File: src/rtl/sha1_padder.sv
// sha1_padder
// Message-side producer for the SHA-1 core. It takes a byte-granular message
// as 32-bit big-endian words and appends the 0x80 marker, zero fill and the
// 64-bit big-endian bit length. Finished 512-bit blocks go out over a
// valid/ready handshake, and block_last_o marks the final block of each
// message.
//
// Ports
//   clk_i, rst_i      clock (rising edge), async active-high reset
//   clear_i           synchronous abort of the current message
//   msg_word_i        message word, first byte in [31:24]
//   msg_valid_i       msg_word_i valid
//   msg_ready_o       padder accepts a word this cycle
//   msg_last_i        word is the last word of the message
//   msg_bytes_i       valid bytes in the last word (0 means 4)
//   block_o           padded block, word 0 in [511:480]
//   block_valid_o     block_o valid
//   block_ready_i     consumer accepts block_o
//   block_last_o      block_o is the final block of the message
//   busy_o            a message is in progress or a block is pending
//
// state | meaning
// FILL  | accepting message words into the block buffer
// PAD   | writing marker/zero/length words, one per cycle
// EMIT  | holding a full block until the consumer takes it
module sha1_padder #(
    parameter int BlockWidth = 512,
    parameter int WordSize   = 32,
    parameter int LenWidth   = 64
) (
    input  logic                  clk_i,
    input  logic                  rst_i,
    input  logic                  clear_i,
    input  logic [WordSize-1:0]   msg_word_i,
    input  logic                  msg_valid_i,
    output logic                  msg_ready_o,
    input  logic                  msg_last_i,
    input  logic [1:0]            msg_bytes_i,
    output logic [BlockWidth-1:0] block_o,
    output logic                  block_valid_o,
    input  logic                  block_ready_i,
    output logic                  block_last_o,
    output logic                  busy_o
);

    localparam logic [1:0] FILL = 2'd0;
    localparam logic [1:0] PAD  = 2'd1;
    localparam logic [1:0] EMIT = 2'd2;

    logic [1:0]          state_q;
    logic [1:0]          resume_q;
    logic                final_q;
    logic                mark_q;
    logic [3:0]          cntr_q;
    logic [LenWidth-1:0] len_q;
    // Index 0 is the most significant word, so the buffer maps straight onto block_o.
    logic [0:15][31:0]   buf_q;

    logic [31:0]         last_word;
    logic [LenWidth-1:0] len_add;

    // Keep the top n bytes of a partial last word, then place the marker right after them.
    always_comb begin
        last_word = msg_word_i;
        case (msg_bytes_i)
            2'd1:    last_word = {msg_word_i[31:24], 8'h80, 16'h0000};
            2'd2:    last_word = {msg_word_i[31:16], 8'h80, 8'h00};
            2'd3:    last_word = {msg_word_i[31:8], 8'h80};
            default: last_word = msg_word_i;
        endcase
    end

    always_comb begin
        len_add = LenWidth'(32);
        if (msg_last_i && (msg_bytes_i != 2'd0))
            len_add = LenWidth'({msg_bytes_i, 3'b000});
    end

    assign msg_ready_o   = (state_q == FILL) & ~clear_i;
    assign block_valid_o = (state_q == EMIT);
    assign block_last_o  = (state_q == EMIT) & final_q;
    assign block_o       = buf_q;
    assign busy_o        = (state_q != FILL) | (cntr_q != 4'd0);

    always_ff @(posedge clk_i or posedge rst_i) begin
        if (rst_i) begin
            state_q  <= FILL;
            resume_q <= FILL;
            final_q  <= 1'b0;
            mark_q   <= 1'b0;
            cntr_q   <= 4'd0;
            len_q    <= '0;
            buf_q    <= '0;
        end else if (clear_i) begin
            state_q  <= FILL;
            resume_q <= FILL;
            final_q  <= 1'b0;
            mark_q   <= 1'b0;
            cntr_q   <= 4'd0;
            len_q    <= '0;
            buf_q    <= '0;
        end else begin
            case (state_q)
                FILL: begin
                    if (msg_valid_i) begin
                        buf_q[cntr_q] <= msg_last_i ? last_word : msg_word_i;
                        cntr_q        <= cntr_q + 4'd1;
                        len_q         <= len_q + len_add;
                        if (msg_last_i) begin
                            // A full last word leaves the marker for the padding phase.
                            if (msg_bytes_i == 2'd0)
                                mark_q <= 1'b1;
                            if (cntr_q == 4'd15) begin
                                state_q  <= EMIT;
                                final_q  <= 1'b0;
                                resume_q <= PAD;
                            end else begin
                                state_q <= PAD;
                            end
                        end else if (cntr_q == 4'd15) begin
                            state_q  <= EMIT;
                            final_q  <= 1'b0;
                            resume_q <= FILL;
                        end
                    end
                end
                PAD: begin
                    if ((cntr_q == 4'd14) && !mark_q) begin
                        buf_q[14] <= len_q[63:32];
                        buf_q[15] <= len_q[31:0];
                        state_q   <= EMIT;
                        final_q   <= 1'b1;
                    end else begin
                        buf_q[cntr_q] <= mark_q ? 32'h8000_0000 : 32'h0000_0000;
                        mark_q        <= 1'b0;
                        cntr_q        <= cntr_q + 4'd1;
                        // No room left for the length in this block; spill into another one.
                        if (cntr_q == 4'd15) begin
                            state_q  <= EMIT;
                            final_q  <= 1'b0;
                            resume_q <= PAD;
                        end
                    end
                end
                EMIT: begin
                    if (block_ready_i) begin
                        buf_q  <= '0;
                        cntr_q <= 4'd0;
                        if (final_q) begin
                            len_q   <= '0;
                            state_q <= FILL;
                        end else begin
                            state_q <= resume_q;
                        end
                    end
                end
                default: state_q <= FILL;
            endcase
        end
    end

endmodule

File: config.mk
export PLATFORM = ihp-sg13g2
export DESIGN_NAME = sha1_padder
export DESIGN_NICKNAME = d
export VERILOG_FILES = /design/src/rtl/sha1_padder.sv
export SDC_FILE = /design/constraint.sdc
export NUM_CORES = 1
export LEC_CHECK = 0
export ABC_AREA = 1
export ABC_CLOCK_PERIOD_IN_PS = 16000
export BUFFER_PORTS_ARGS = -buffer_cell sg13g2_buf_2
export CORE_ASPECT_RATIO = 1.5
export CORE_MARGIN = 35
export CORE_UTILIZATION = 55
export DETAILED_ROUTE_END_ITERATION = 8
export PLACE_DENSITY = 0.88
export SLEW_MARGIN = 5
export SYNTH_ARGS = -nofsm -noshare
export SYNTH_HDL_FRONTEND = slang
export SYNTH_SLANG_ARGS = --single-unit
File: constraint.sdc
create_clock -name clk_i -period 16 [get_ports clk_i]
set_input_delay 4.8 -clock clk_i [delete_from_list [all_inputs] [get_ports clk_i]]
set_output_delay 4.8 -clock clk_i [all_outputs]
set_load 0.005 [all_outputs]
File: ihp-sg13g2_excerpts/config.mk
# Excerpt of ihp-sg13g2/config.mk
# The design's config.mk overrides what is set with ?=.
export DONT_USE_CELLS += \
sg13g2_lgcp_1 \
sg13g2_sighold \
sg13g2_slgcp_1 \
sg13g2_dfrbp_2
export IO_PLACER_V ?= Metal2
export IO_PLACER_H ?= Metal3
export MIN_ROUTING_LAYER    ?= Metal2
export MAX_ROUTING_LAYER    ?= Metal5
File: ihp-sg13g2_excerpts/tech.lef
# Excerpt of ihp-sg13g2/lef/sg13g2_tech.lef
LAYER Metal2
  TYPE ROUTING ;
  DIRECTION VERTICAL ;
  PITCH 0.48 ;
  WIDTH 0.20 ;
END Metal2
LAYER Metal3
  TYPE ROUTING ;
  DIRECTION HORIZONTAL ;
  PITCH 0.42 ;
  WIDTH 0.20 ;
END Metal3
LAYER Metal4
  TYPE ROUTING ;
  DIRECTION VERTICAL ;
  PITCH 0.48 ;
  WIDTH 0.20 ;
END Metal4
LAYER Metal5
  TYPE ROUTING ;
  DIRECTION HORIZONTAL ;
  PITCH 0.42 ;
  WIDTH 0.20 ;
END Metal5
# Excerpt of ihp-sg13g2/lef/sg13g2_stdcell.lef
SITE CoreSite
  CLASS CORE ;
  SIZE 0.48 BY 3.78 ;
END CoreSite
File: ihp-sg13g2_excerpts/setRC.tcl
# Excerpt of ihp-sg13g2/setRC.tcl
# Resistance in kohm and capacitance in pF, per um of wire. Final timing uses extracted values instead.
set_layer_rc -layer Metal2 -resistance 2.53519E-03 -capacitance 1.69121E-04
set_layer_rc -layer Metal3 -resistance 1.54329E-03 -capacitance 1.82832E-04
set_layer_rc -layer Metal4 -resistance 6.31424E-04 -capacitance 1.66454E-04
set_layer_rc -layer Metal5 -resistance 6.84051E-04 -capacitance 8.57431E-05
set_wire_rc -signal -resistance 2.07259E-03 -capacitance 1.73072E-04
set_wire_rc -clock -resistance 2.48603E-03 -capacitance 1.44812E-04
File: ihp-sg13g2_excerpts/cells.lib
/* An excerpt, not the whole library; the values are those that the flow read. Cells: for some kinds
   of gate, the type with the most total area after synthesis of run 1. It also covers part of the
   worst setup path after synthesis of run 1. Delay tables are given for some arcs of that path. The
   other tables are samples, cut to their first index points. Everything else is left out. */
/* ihp-sg13g2/lib/sg13g2_stdcell_typ_1p20V_25C.lib */
library (sg13g2_stdcell_typ_1p20V_25C) {
  delay_model : table_lookup;
  capacitive_load_unit (1,pf);
  leakage_power_unit : "1pW";
  time_unit : "1ns";
  voltage_unit : "1V";
  input_threshold_pct_fall : 50;
  input_threshold_pct_rise : 50;
  nom_temperature : 25;
  nom_voltage : 1.2;
  output_threshold_pct_fall : 50;
  output_threshold_pct_rise : 50;
  slew_lower_threshold_pct_fall : 20;
  slew_lower_threshold_pct_rise : 20;
  slew_upper_threshold_pct_fall : 80;
  slew_upper_threshold_pct_rise : 80;
  operating_conditions (sg13g2_stdcell_typ_1p20V_25C) {
    process : 1;
    temperature : 25;
    voltage : 1.2;
  }
  power_lut_template (POWER_7x7ds1) {
    variable_1 : input_transition_time;
    variable_2 : total_output_net_capacitance;
  }
  lu_table_template (TIMING_DELAY_7x7ds1) {
    variable_1 : input_net_transition;
    variable_2 : total_output_net_capacitance;
  }
  power_lut_template (passive_POWER_7x1ds1) {
    variable_1 : input_transition_time;
  }
  cell (sg13g2_buf_4) {
    area : 14.5152;
    pin (X) {
      direction : "output";
      function : "A";
      max_capacitance : 1.2;
      timing () {
        related_pin : "A";
        timing_sense : positive_unate;
        timing_type : combinational;
        cell_fall (TIMING_DELAY_7x7ds1) {
          index_1 ("0.0186, 0.0966, 0.174, 0.3294, 0.6408, 1.263, 2.5074");
          index_2 ("0.001, 0.0936, 0.156, 0.2592, 0.432, 0.72, 1.2");
          values ( \
            "0.0624446, 0.126646, 0.162059, 0.219971, 0.3164, 0.47678, 0.744084", \
            "0.0998451, 0.165055, 0.200625, 0.258456, 0.354944, 0.515315, 0.782426", \
            "0.124525, 0.191821, 0.227359, 0.285247, 0.381483, 0.541902, 0.809068", \
            "0.159644, 0.231784, 0.267445, 0.325087, 0.421314, 0.581694, 0.848629", \
            "0.206049, 0.287523, 0.324136, 0.381138, 0.476863, 0.636349, 0.903047", \
            "0.260422, 0.356317, 0.393672, 0.451581, 0.546171, 0.704788, 0.970741", \
            "0.316414, 0.433542, 0.476436, 0.536923, 0.632485, 0.792146, 1.05667" \
          );
        }
      }
    }
    pin (A) {
      direction : "input";
      capacitance : 0.00370215;
    }
  }
  cell (sg13g2_dfrbpq_1) {
    area : 48.9888;
    cell_leakage_power : 510.516;
    pin (Q) {
      direction : "output";
      function : "IQ";
      max_capacitance : 0.3;
    }
    pin (CLK) {
      direction : "input";
      capacitance : 0.00276968;
      internal_power () {
        rise_power (passive_POWER_7x1ds1) {
          index_1 ("0.0186, 0.0966, 0.174");
          values ( \
            "0.0110468, 0.0106605, 0.0106869" \
          );
        }
      }
    }
    pin (D) {
      direction : "input";
      capacitance : 0.00141962;
    }
    pin (RESET_B) {
      direction : "input";
      capacitance : 0.00508666;
    }
    ff (IQ,IQN) {
      clear : "RESET_B'";
      clocked_on : "CLK";
      next_state : "D";
    }
  }
  cell (sg13g2_nand2_1) {
    area : 7.2576;
    cell_leakage_power : 81.2456;
    pin (Y) {
      direction : "output";
      function : "!(A*B)";
      max_capacitance : 0.3;
    }
    pin (A) {
      direction : "input";
      capacitance : 0.00288593;
    }
    pin (B) {
      direction : "input";
      capacitance : 0.00297812;
    }
  }
  cell (sg13g2_nor3_2) {
    area : 16.3296;
    pin (Y) {
      direction : "output";
      function : "!(A+B+C)";
      max_capacitance : 0.6;
      timing () {
        related_pin : "C";
        timing_sense : negative_unate;
        timing_type : combinational;
        cell_rise (TIMING_DELAY_7x7ds1) {
          index_1 ("0.0186, 0.0966, 0.174, 0.3294, 0.6408, 1.263, 2.5074");
          index_2 ("0.001, 0.0468, 0.078, 0.1296, 0.216, 0.36, 0.6");
          values ( \
            "0.0462979, 0.253526, 0.390759, 0.617562, 0.997037, 1.62928, 2.68308", \
            "0.0695274, 0.282839, 0.420789, 0.648393, 1.02916, 1.66096, 2.71514", \
            "0.0837911, 0.313448, 0.451341, 0.678827, 1.05892, 1.69223, 2.74592", \
            "0.103388, 0.372808, 0.514885, 0.74282, 1.1224, 1.75539, 2.80949", \
            "0.131708, 0.469908, 0.631673, 0.872589, 1.25616, 1.88833, 2.94145", \
            "0.171893, 0.606864, 0.806901, 1.08925, 1.50625, 2.1514, 3.20189", \
            "0.229713, 0.794729, 1.05377, 1.40776, 1.91268, 2.63493, 3.73142" \
          );
        }
      }
    }
    pin (A) {
      direction : "input";
      capacitance : 0.00575969;
    }
    pin (B) {
      direction : "input";
      capacitance : 0.0057518;
    }
    pin (C) {
      direction : "input";
      capacitance : 0.00557185;
    }
  }
  cell (sg13g2_o21ai_1) {
    area : 9.072;
    cell_leakage_power : 126.64;
    pin (Y) {
      direction : "output";
      function : "!((A1+A2)*B1)";
      max_capacitance : 0.3;
      internal_power () {
        related_pin : "B1";
        rise_power (POWER_7x7ds1) {
          index_1 ("0.0186, 0.0966, 0.174");
          index_2 ("0.001, 0.0234");
          values ( \
            "0.00172614, 0.00224959", \
            "0.00156982, 0.00200902", \
            "0.00172095, 0.00186158" \
          );
        }
      }
    }
    pin (A1) {
      direction : "input";
      capacitance : 0.00337155;
    }
    pin (A2) {
      direction : "input";
      capacitance : 0.0033406;
    }
    pin (B1) {
      direction : "input";
      capacitance : 0.00320963;
    }
  }
}
The excerpt's cells in the synthesized netlist of run 1

Instances and area:

| library cell     | count | total area (um^2) |
|---|---|---|
| dfrbpq_1         | 583   | 28,560.5 |
| o21ai_1          | 544   | 4,935.2 |
| nand2_1          | 547   | 3,969.9 |
| buf_4            | 13    | 188.7 |
| nor3_2           | 8     | 130.6 |
| other types (26) | 938   | 7,850.0 |
| all cells        | 2,633 | 45,634.8 |

Cell delays on the worst setup path before layout of run 1

Ideal clock, no wire load.

Path kind: input port to output port
Arrival at the input port: 4.8000 ns

Arcs:

| library cell | arc    | edges        | input slew (ns) | load (pF) | arc delay (ns) |
|---|---|---|---|---|---|
| buf_4        | A to X | fall to fall | 0.0000          | 0.0258    | 0.0706 |
| nor3_2       | C to Y | fall to rise | 0.0339          | 0.0108    | 0.0957 |

Arrival time: 4.9663 ns
Data required time: 11.2000 ns
Path slack: 6.2337 ns

==> impl_metrics.env, run 1 <==
export IMPL_dr_wl_metal4_mm=13.2
export IMPL_period_minus_slack_ns=9.92
export IMPL_cp_data_required_time_ns=11.20
export IMPL_first_global_vias=21900
export IMPL_full_die_area_sq_um=129000
export IMPL_num_vias=23800
export IMPL_cts_hold_repair_buffers=0
export IMPL_fin_skew_ns=0.0109
export IMPL_fin_ws_ns=6.08
export IMPL_max_freq_ghz=0.101
export IMPL_io_buffers=555
export IMPL_drive_above_1_share=0.208
export IMPL_cp_common_cell="buf_2"
export IMPL_grt_first_pass_wirelength_mm=198
export IMPL_fp_row_count=92
export IMPL_max_cap_violations=0
export IMPL_route_layer_metal2_wl_mm=66.1
export IMPL_criticalPathCategory="input pin to output port"
export IMPL_drt_pass1_iterations=5
export IMPL_floorplan_io_pins=556
export IMPL_gp_routability_congestion=0.619
export IMPL_antenna_diode_count=0
export IMPL_critical_path_n_buffers_inverters=2
export IMPL_run_status="finished, violations left"
export IMPL_drt_wl_total_mm=143
export IMPL_cts_made_buffers=90
export IMPL_path_cells="buf_2 -> nor3_2 -> buf_2"
export IMPL_finalCritPeriodShare=0.620
export IMPL_synth_warnings=1
export IMPL_grt_max_degree=17
export IMPL_power_leakage_uw=2.11
export IMPL_max_slew_margin_rel=0.733
export IMPL_global_route_overflow_total=0
export IMPL_worstMarginPinSlew_ns=0.669
export IMPL_critPathMaxFanout=5
export IMPL_ys_top_cells_by_count="dfrbpq_1, nand2_1, o21ai_1, inv_1, nor2_1"
export IMPL_critical_path_startpoint_type="input pin"
export IMPL_fp_dieW_um=305
export IMPL_post_cts_resized=0
export IMPL_class_of_the_tightest_hold_or_removal_check="register to register"
export IMPL_main_area_contributors_after_synthesis="dfrbpq_1, o21ai_1, nand2_1"
export IMPL_post_synth_num_cell_types=31
export IMPL_post_synth_top_count_cell="dfrbpq_1"
export IMPL_most_used_flip_flop_cell_after_synthesis="dfrbpq_1"
export IMPL_failed_checks="fanout limit"
export IMPL_antenna_left=0
export IMPL_wl_per_cell_um=42.7
export IMPL_setup_worst_path_end_class="output port"
export IMPL_insertion_delay_ns=0.33
export IMPL_drv_fanout=1
export IMPL_clock_sinks=583
export IMPL_vdd_drop_max_mv=1.39
export IMPL_critPathMaxStageDelay_ns=0.11
export IMPL_synth_net_count=2673
export IMPL_vias_per_cell=7.11
export IMPL_sequential_to_total_area_share_from_yosys_stat=0.626
export IMPL_metal3_routed_wirelength_mm=63.1
export IMPL_synth_avg_cell_area_sq_um=17.3
export IMPL_critical_path_top_delay_family="buffers and inverters"
export IMPL_initial_utilization=0.559
export IMPL_grt_antenna_before_repair=0
export IMPL_rsz_0062_raised_after_global_routing="false"
export IMPL_timing_final_max_slew_violations=0
export IMPL_cpMaxStageDelayCell="nor3_2"
export IMPL_finalSetupViolations=0
export IMPL_nets=3381
export IMPL_cts_buffer_depth=3
export IMPL_syn_area_sq_um=45600
export IMPL_worst_hold_slack_ns=0.283
export IMPL_clock_tree_from_tritoncts="done"
export IMPL_worstPathArrival_ns=5.12
export IMPL_setup_total_negative_slack_ns=0
export IMPL_dp_final_hpwl_mm=109
export IMPL_first_iter_violations=2174
export IMPL_gr_usage_all_layers=0.139
export IMPL_clkSlewWorstSetupHoldPaths_ns=0.02
export IMPL_yosys_area_top_type="dfrbpq_1"
export IMPL_power_per_cell_area_nw_per_um2=67.0
export IMPL_area_growth_synth_to_final_pct=20.4
export IMPL_totalPowerFinal_uw=3680
export IMPL_final_hold_fails=0
export IMPL_core_area_sq_um=81600
export IMPL_synth_top_area_share=0.626
export IMPL_ctsRootBufferMaster="buf_16"
export IMPL_die_height_um=423
export IMPL_synth_seq_cells=583
export IMPL_n_tap_cell=0
export IMPL_cts_setup_buffers=0
export IMPL_post_place_ws_ns=6.08
export IMPL_htree_levels=4
export IMPL_synth_cells=2633
export IMPL_drt_drc_violations_left=0
[per-layer routing]
layer   track usage  part of all wire
Metal3        0.216              0.44
Metal5     0.000634            0.0034
Metal4       0.0151             0.092
Metal2        0.337              0.46
[tightest hold or removal path: stages (launching register included)]
cell	delay, ns
dfrbpq_1	0.17
nand2_1	0.04
o21ai_1	0.04
[flip-flops by register name, summed over array words and instances (netlist names)]
signal and cells:
cntr_q 4, state_q 2, len_q 61, final_q 1, block_o 512, resume_q 2
mark_q 1
[per-stage QoR]
step / cells / area [sq um] / utilization
CTS: 3347 / 54900 / 0.673
detailed placement: 3249 / 50500 / 0.619
global route: 3347 / 54900 / 0.673
finish: 3347 / 54900 / 0.673
floorplan: 2633 / 45600 / -
global placement: 3249 / 50500 / 0.619
[final timing paths]
path / from / to / slack [ns] / cells after the start
max: clear_i / msg_ready_o / 6.08 / 3
min: block_o[95] / block_o[95] / 0.28 / 2
max reg2reg: state_q[0] / block_o[372] / 12.55 / 17
min reg2reg: block_o[95] / block_o[95] / 0.28 / 2
max in group asynchronous: rst_i / block_o[419] / 8.67 / 12
min in group asynchronous: rst_i / block_o[93] / 4.83 / 2
[power by group]
group	internal (uW)	switching, uW
registers	2040	18.5
clock network	880	444
logic	69.4	225
total	2990	688
[cells by family (layout without fill, tap and decap cells)]
logic type / after synthesis / in the layout / synth area share
simple gates: 865 / 865 / 0.148
compound gates: 729 / 729 / 0.150
flops: 583 / 583 / 0.626
buf+inv: 455 / 1169 / 0.0767
xor+xnor: 1 / 1 / 0.000318
[layout by cell type (no fill, tap or decap), drive strengths merged]
cell / Yosys / routed
nor2b: 3 / 3
xor2: 1 / 1
nand4: 13 / 13
nor2: 157 / 157
and2: 3 / 3
a22oi: 73 / 73
a21o: 15 / 15
nor4: 4 / 4
or2: 1 / 1
nand3: 45 / 45
and3: 2 / 2
a221oi: 4 / 4
inv: 232 / 233
nand2b: 3 / 3
nor3: 77 / 77
a21oi: 93 / 93
dfrbpq: 583 / 583
buf: 223 / 936
nand2: 557 / 557
o21ai: 544 / 544
[layout make-up]
class,instances,area [sq um]
flip-flops and latches,583,28600
multi-input cells,1595,13600
repair buffers,839,7100
clock inverters,1,5.44
fillers,3483,26700
clock buffers,97,4400
inverters,232,1310
Power figures use the tool's default switching activity.
==> run 2, diff against run 1 <==
Settings changed: ABC_CLOCK_PERIOD_IN_PS 16000 to 10000.
Clock period 16 ns to 10 ns, I/O delays scaled along.
==> impl_metrics.env, run 2 (synthesized netlist as in run 1, its figures left out) <==
export IMPL_setup_total_negative_slack_ns=0
export IMPL_drv_fanout=1
export IMPL_timing_final_max_slew_violations=0
export IMPL_grt_max_degree=17
export IMPL_layout_cells_most_common_list="dfrbpq_1, buf_2, nand2_1"
export IMPL_failed_checks="fanout limit"
export IMPL_rsz_0062_raised_after_global_routing="false"
export IMPL_post_place_ws_ns=3.66
export IMPL_area_growth_synth_to_final_pct=20.4
export IMPL_io_buffers=555
export IMPL_die_height_um=423
export IMPL_fin_skew_ns=0.0130
export IMPL_core_area_sq_um=81600
export IMPL_n_tap_cell=0
export IMPL_multi_input_area_sq_um=13600
export IMPL_drive_above_1_share=0.209
export IMPL_ctsRootBufferMaster="buf_16"
export IMPL_layout_commonest_cell="dfrbpq_1"
export IMPL_cts_hold_repair_buffers=0
export IMPL_first_global_vias=22000
export IMPL_cts_made_buffers=90
export IMPL_num_vias=23800
export IMPL_vdd_drop_max_mv=2.64
export IMPL_route_layer_metal2_wl_mm=66.4
export IMPL_cp_common_cell="buf_2"
export IMPL_insertion_delay_ns=0.33
export IMPL_fp_dieW_um=305
export IMPL_cts_buffer_depth=3
export IMPL_fin_ws_ns=3.66
export IMPL_setup_worst_path_end_class="output port"
export IMPL_post_cts_resized=0
export IMPL_largest_register_ff_count=512
export IMPL_dr_wl_metal4_mm=13.6
export IMPL_cp_data_required_time_ns=7.00
export IMPL_rrSetupSlack_ns=6.63
export IMPL_drt_drc_violations_left=0
export IMPL_dp_final_hpwl_mm=109
export IMPL_htree_levels=4
export IMPL_worstPathArrival_ns=3.34
export IMPL_grt_first_pass_wirelength_mm=199
export IMPL_metal3_routed_wirelength_mm=62.1
export IMPL_vias_per_cell=7.11
export IMPL_finalNonFillerCells=3344
export IMPL_power_per_cell_area_nw_per_um2=107
export IMPL_fillerInstances=3528
export IMPL_path_cells="buf_2 -> nor3_2 -> buf_2"
export IMPL_gp_routability_congestion=0.634
export IMPL_fp_row_count=92
export IMPL_max_cap_violations=0
export IMPL_critPathMaxFanout=5
export IMPL_numPlacedInstances=3245
export IMPL_nets=3377
export IMPL_cpMaxStageDelayCell="buf_2"
export IMPL_totalPowerFinal_uw=5900
export IMPL_power_leakage_uw=2.10
export IMPL_final_seq_area_sq_um=28600
export IMPL_clock_sinks=583
export IMPL_initial_utilization=0.559
export IMPL_global_route_overflow_total=0
export IMPL_class_of_the_tightest_hold_or_removal_check="register to register"
export IMPL_finalSetupViolations=0
export IMPL_critPathMaxStageDelay_ns=0.13
export IMPL_run_status="finished, violations left"
export IMPL_clock_tree_from_tritoncts="done"
export IMPL_finalCritPeriodShare=0.634
export IMPL_floorplan_io_pins=556
export IMPL_first_iter_violations=2194
export IMPL_criticalPathCategory="input pin to output port"
export IMPL_critical_path_startpoint_type="input pin"
export IMPL_clkSlewWorstSetupHoldPaths_ns=0.02
export IMPL_utilization=0.673
export IMPL_max_freq_ghz=0.158
export IMPL_worstMarginPinSlew_ns=0.699
export IMPL_gr_usage_all_layers=0.139
export IMPL_drt_pass1_iterations=8
export IMPL_drt_wl_total_mm=143
export IMPL_full_die_area_sq_um=129000
export IMPL_wl_per_cell_um=42.6
export IMPL_cts_setup_buffers=0
export IMPL_max_slew_margin_rel=0.721
export IMPL_antenna_left=0
export IMPL_grt_antenna_before_repair=0
export IMPL_final_hold_fails=0
export IMPL_period_minus_slack_ns=6.34
-- run 2: worst paths after layout --
path	from	end	cells after the start
hold / removal	block_o[446]	block_o[446]	2
hold reg to reg	block_o[446]	block_o[446]	2
setup / recovery	clear_i	msg_ready_o	3
max in group asynchronous	rst_i	block_o[227]	9
setup reg to reg	state_q[0]	block_o[180]	16
min in group asynchronous	rst_i	block_o[114]	2
-- run 2: layout make-up --
class	count	area share
sequential	583	0.520
antenna	1	0.0000991
timing repair buffer	835	0.129
clock inverter	1	0.0000991
clock buffer	97	0.0801
multi-input combinational	1595	0.247
inverter	232	0.0238
-- run 2: stage by stage --
step | area, sq um | hold WS [ns]
after floorplan | 45600 | 0.255
after global routing | 54900 | 0.295
after CTS | 54900 | 0.286
final | 54900 | 0.282
after detailed placement | 50500 | 0.278
after global placement | 50500 | 0.273
-- run 2: worst max-delay path, delay by kind of cell --
| family | cells | cell delay, ns |
|---|---|---|
| buf+inv | 2 | 0.22 |
| simple gates | 1 | 0.12 |
-- run 2: report_power, final --
group          internal (uW)  switching [uW]  total, uW
registers               3260            29.5       3290
clock network           1410             719       2130
logic                    111             361        472
-- run 2: routing by layer --
layer   up-vias  part of all wire  GRT usage
Metal1    10500                 -          -
Metal2    11500              0.47      0.339
Metal3     1742              0.44      0.213
Metal4       55             0.095     0.0165
Metal5        -            0.0031   0.000475
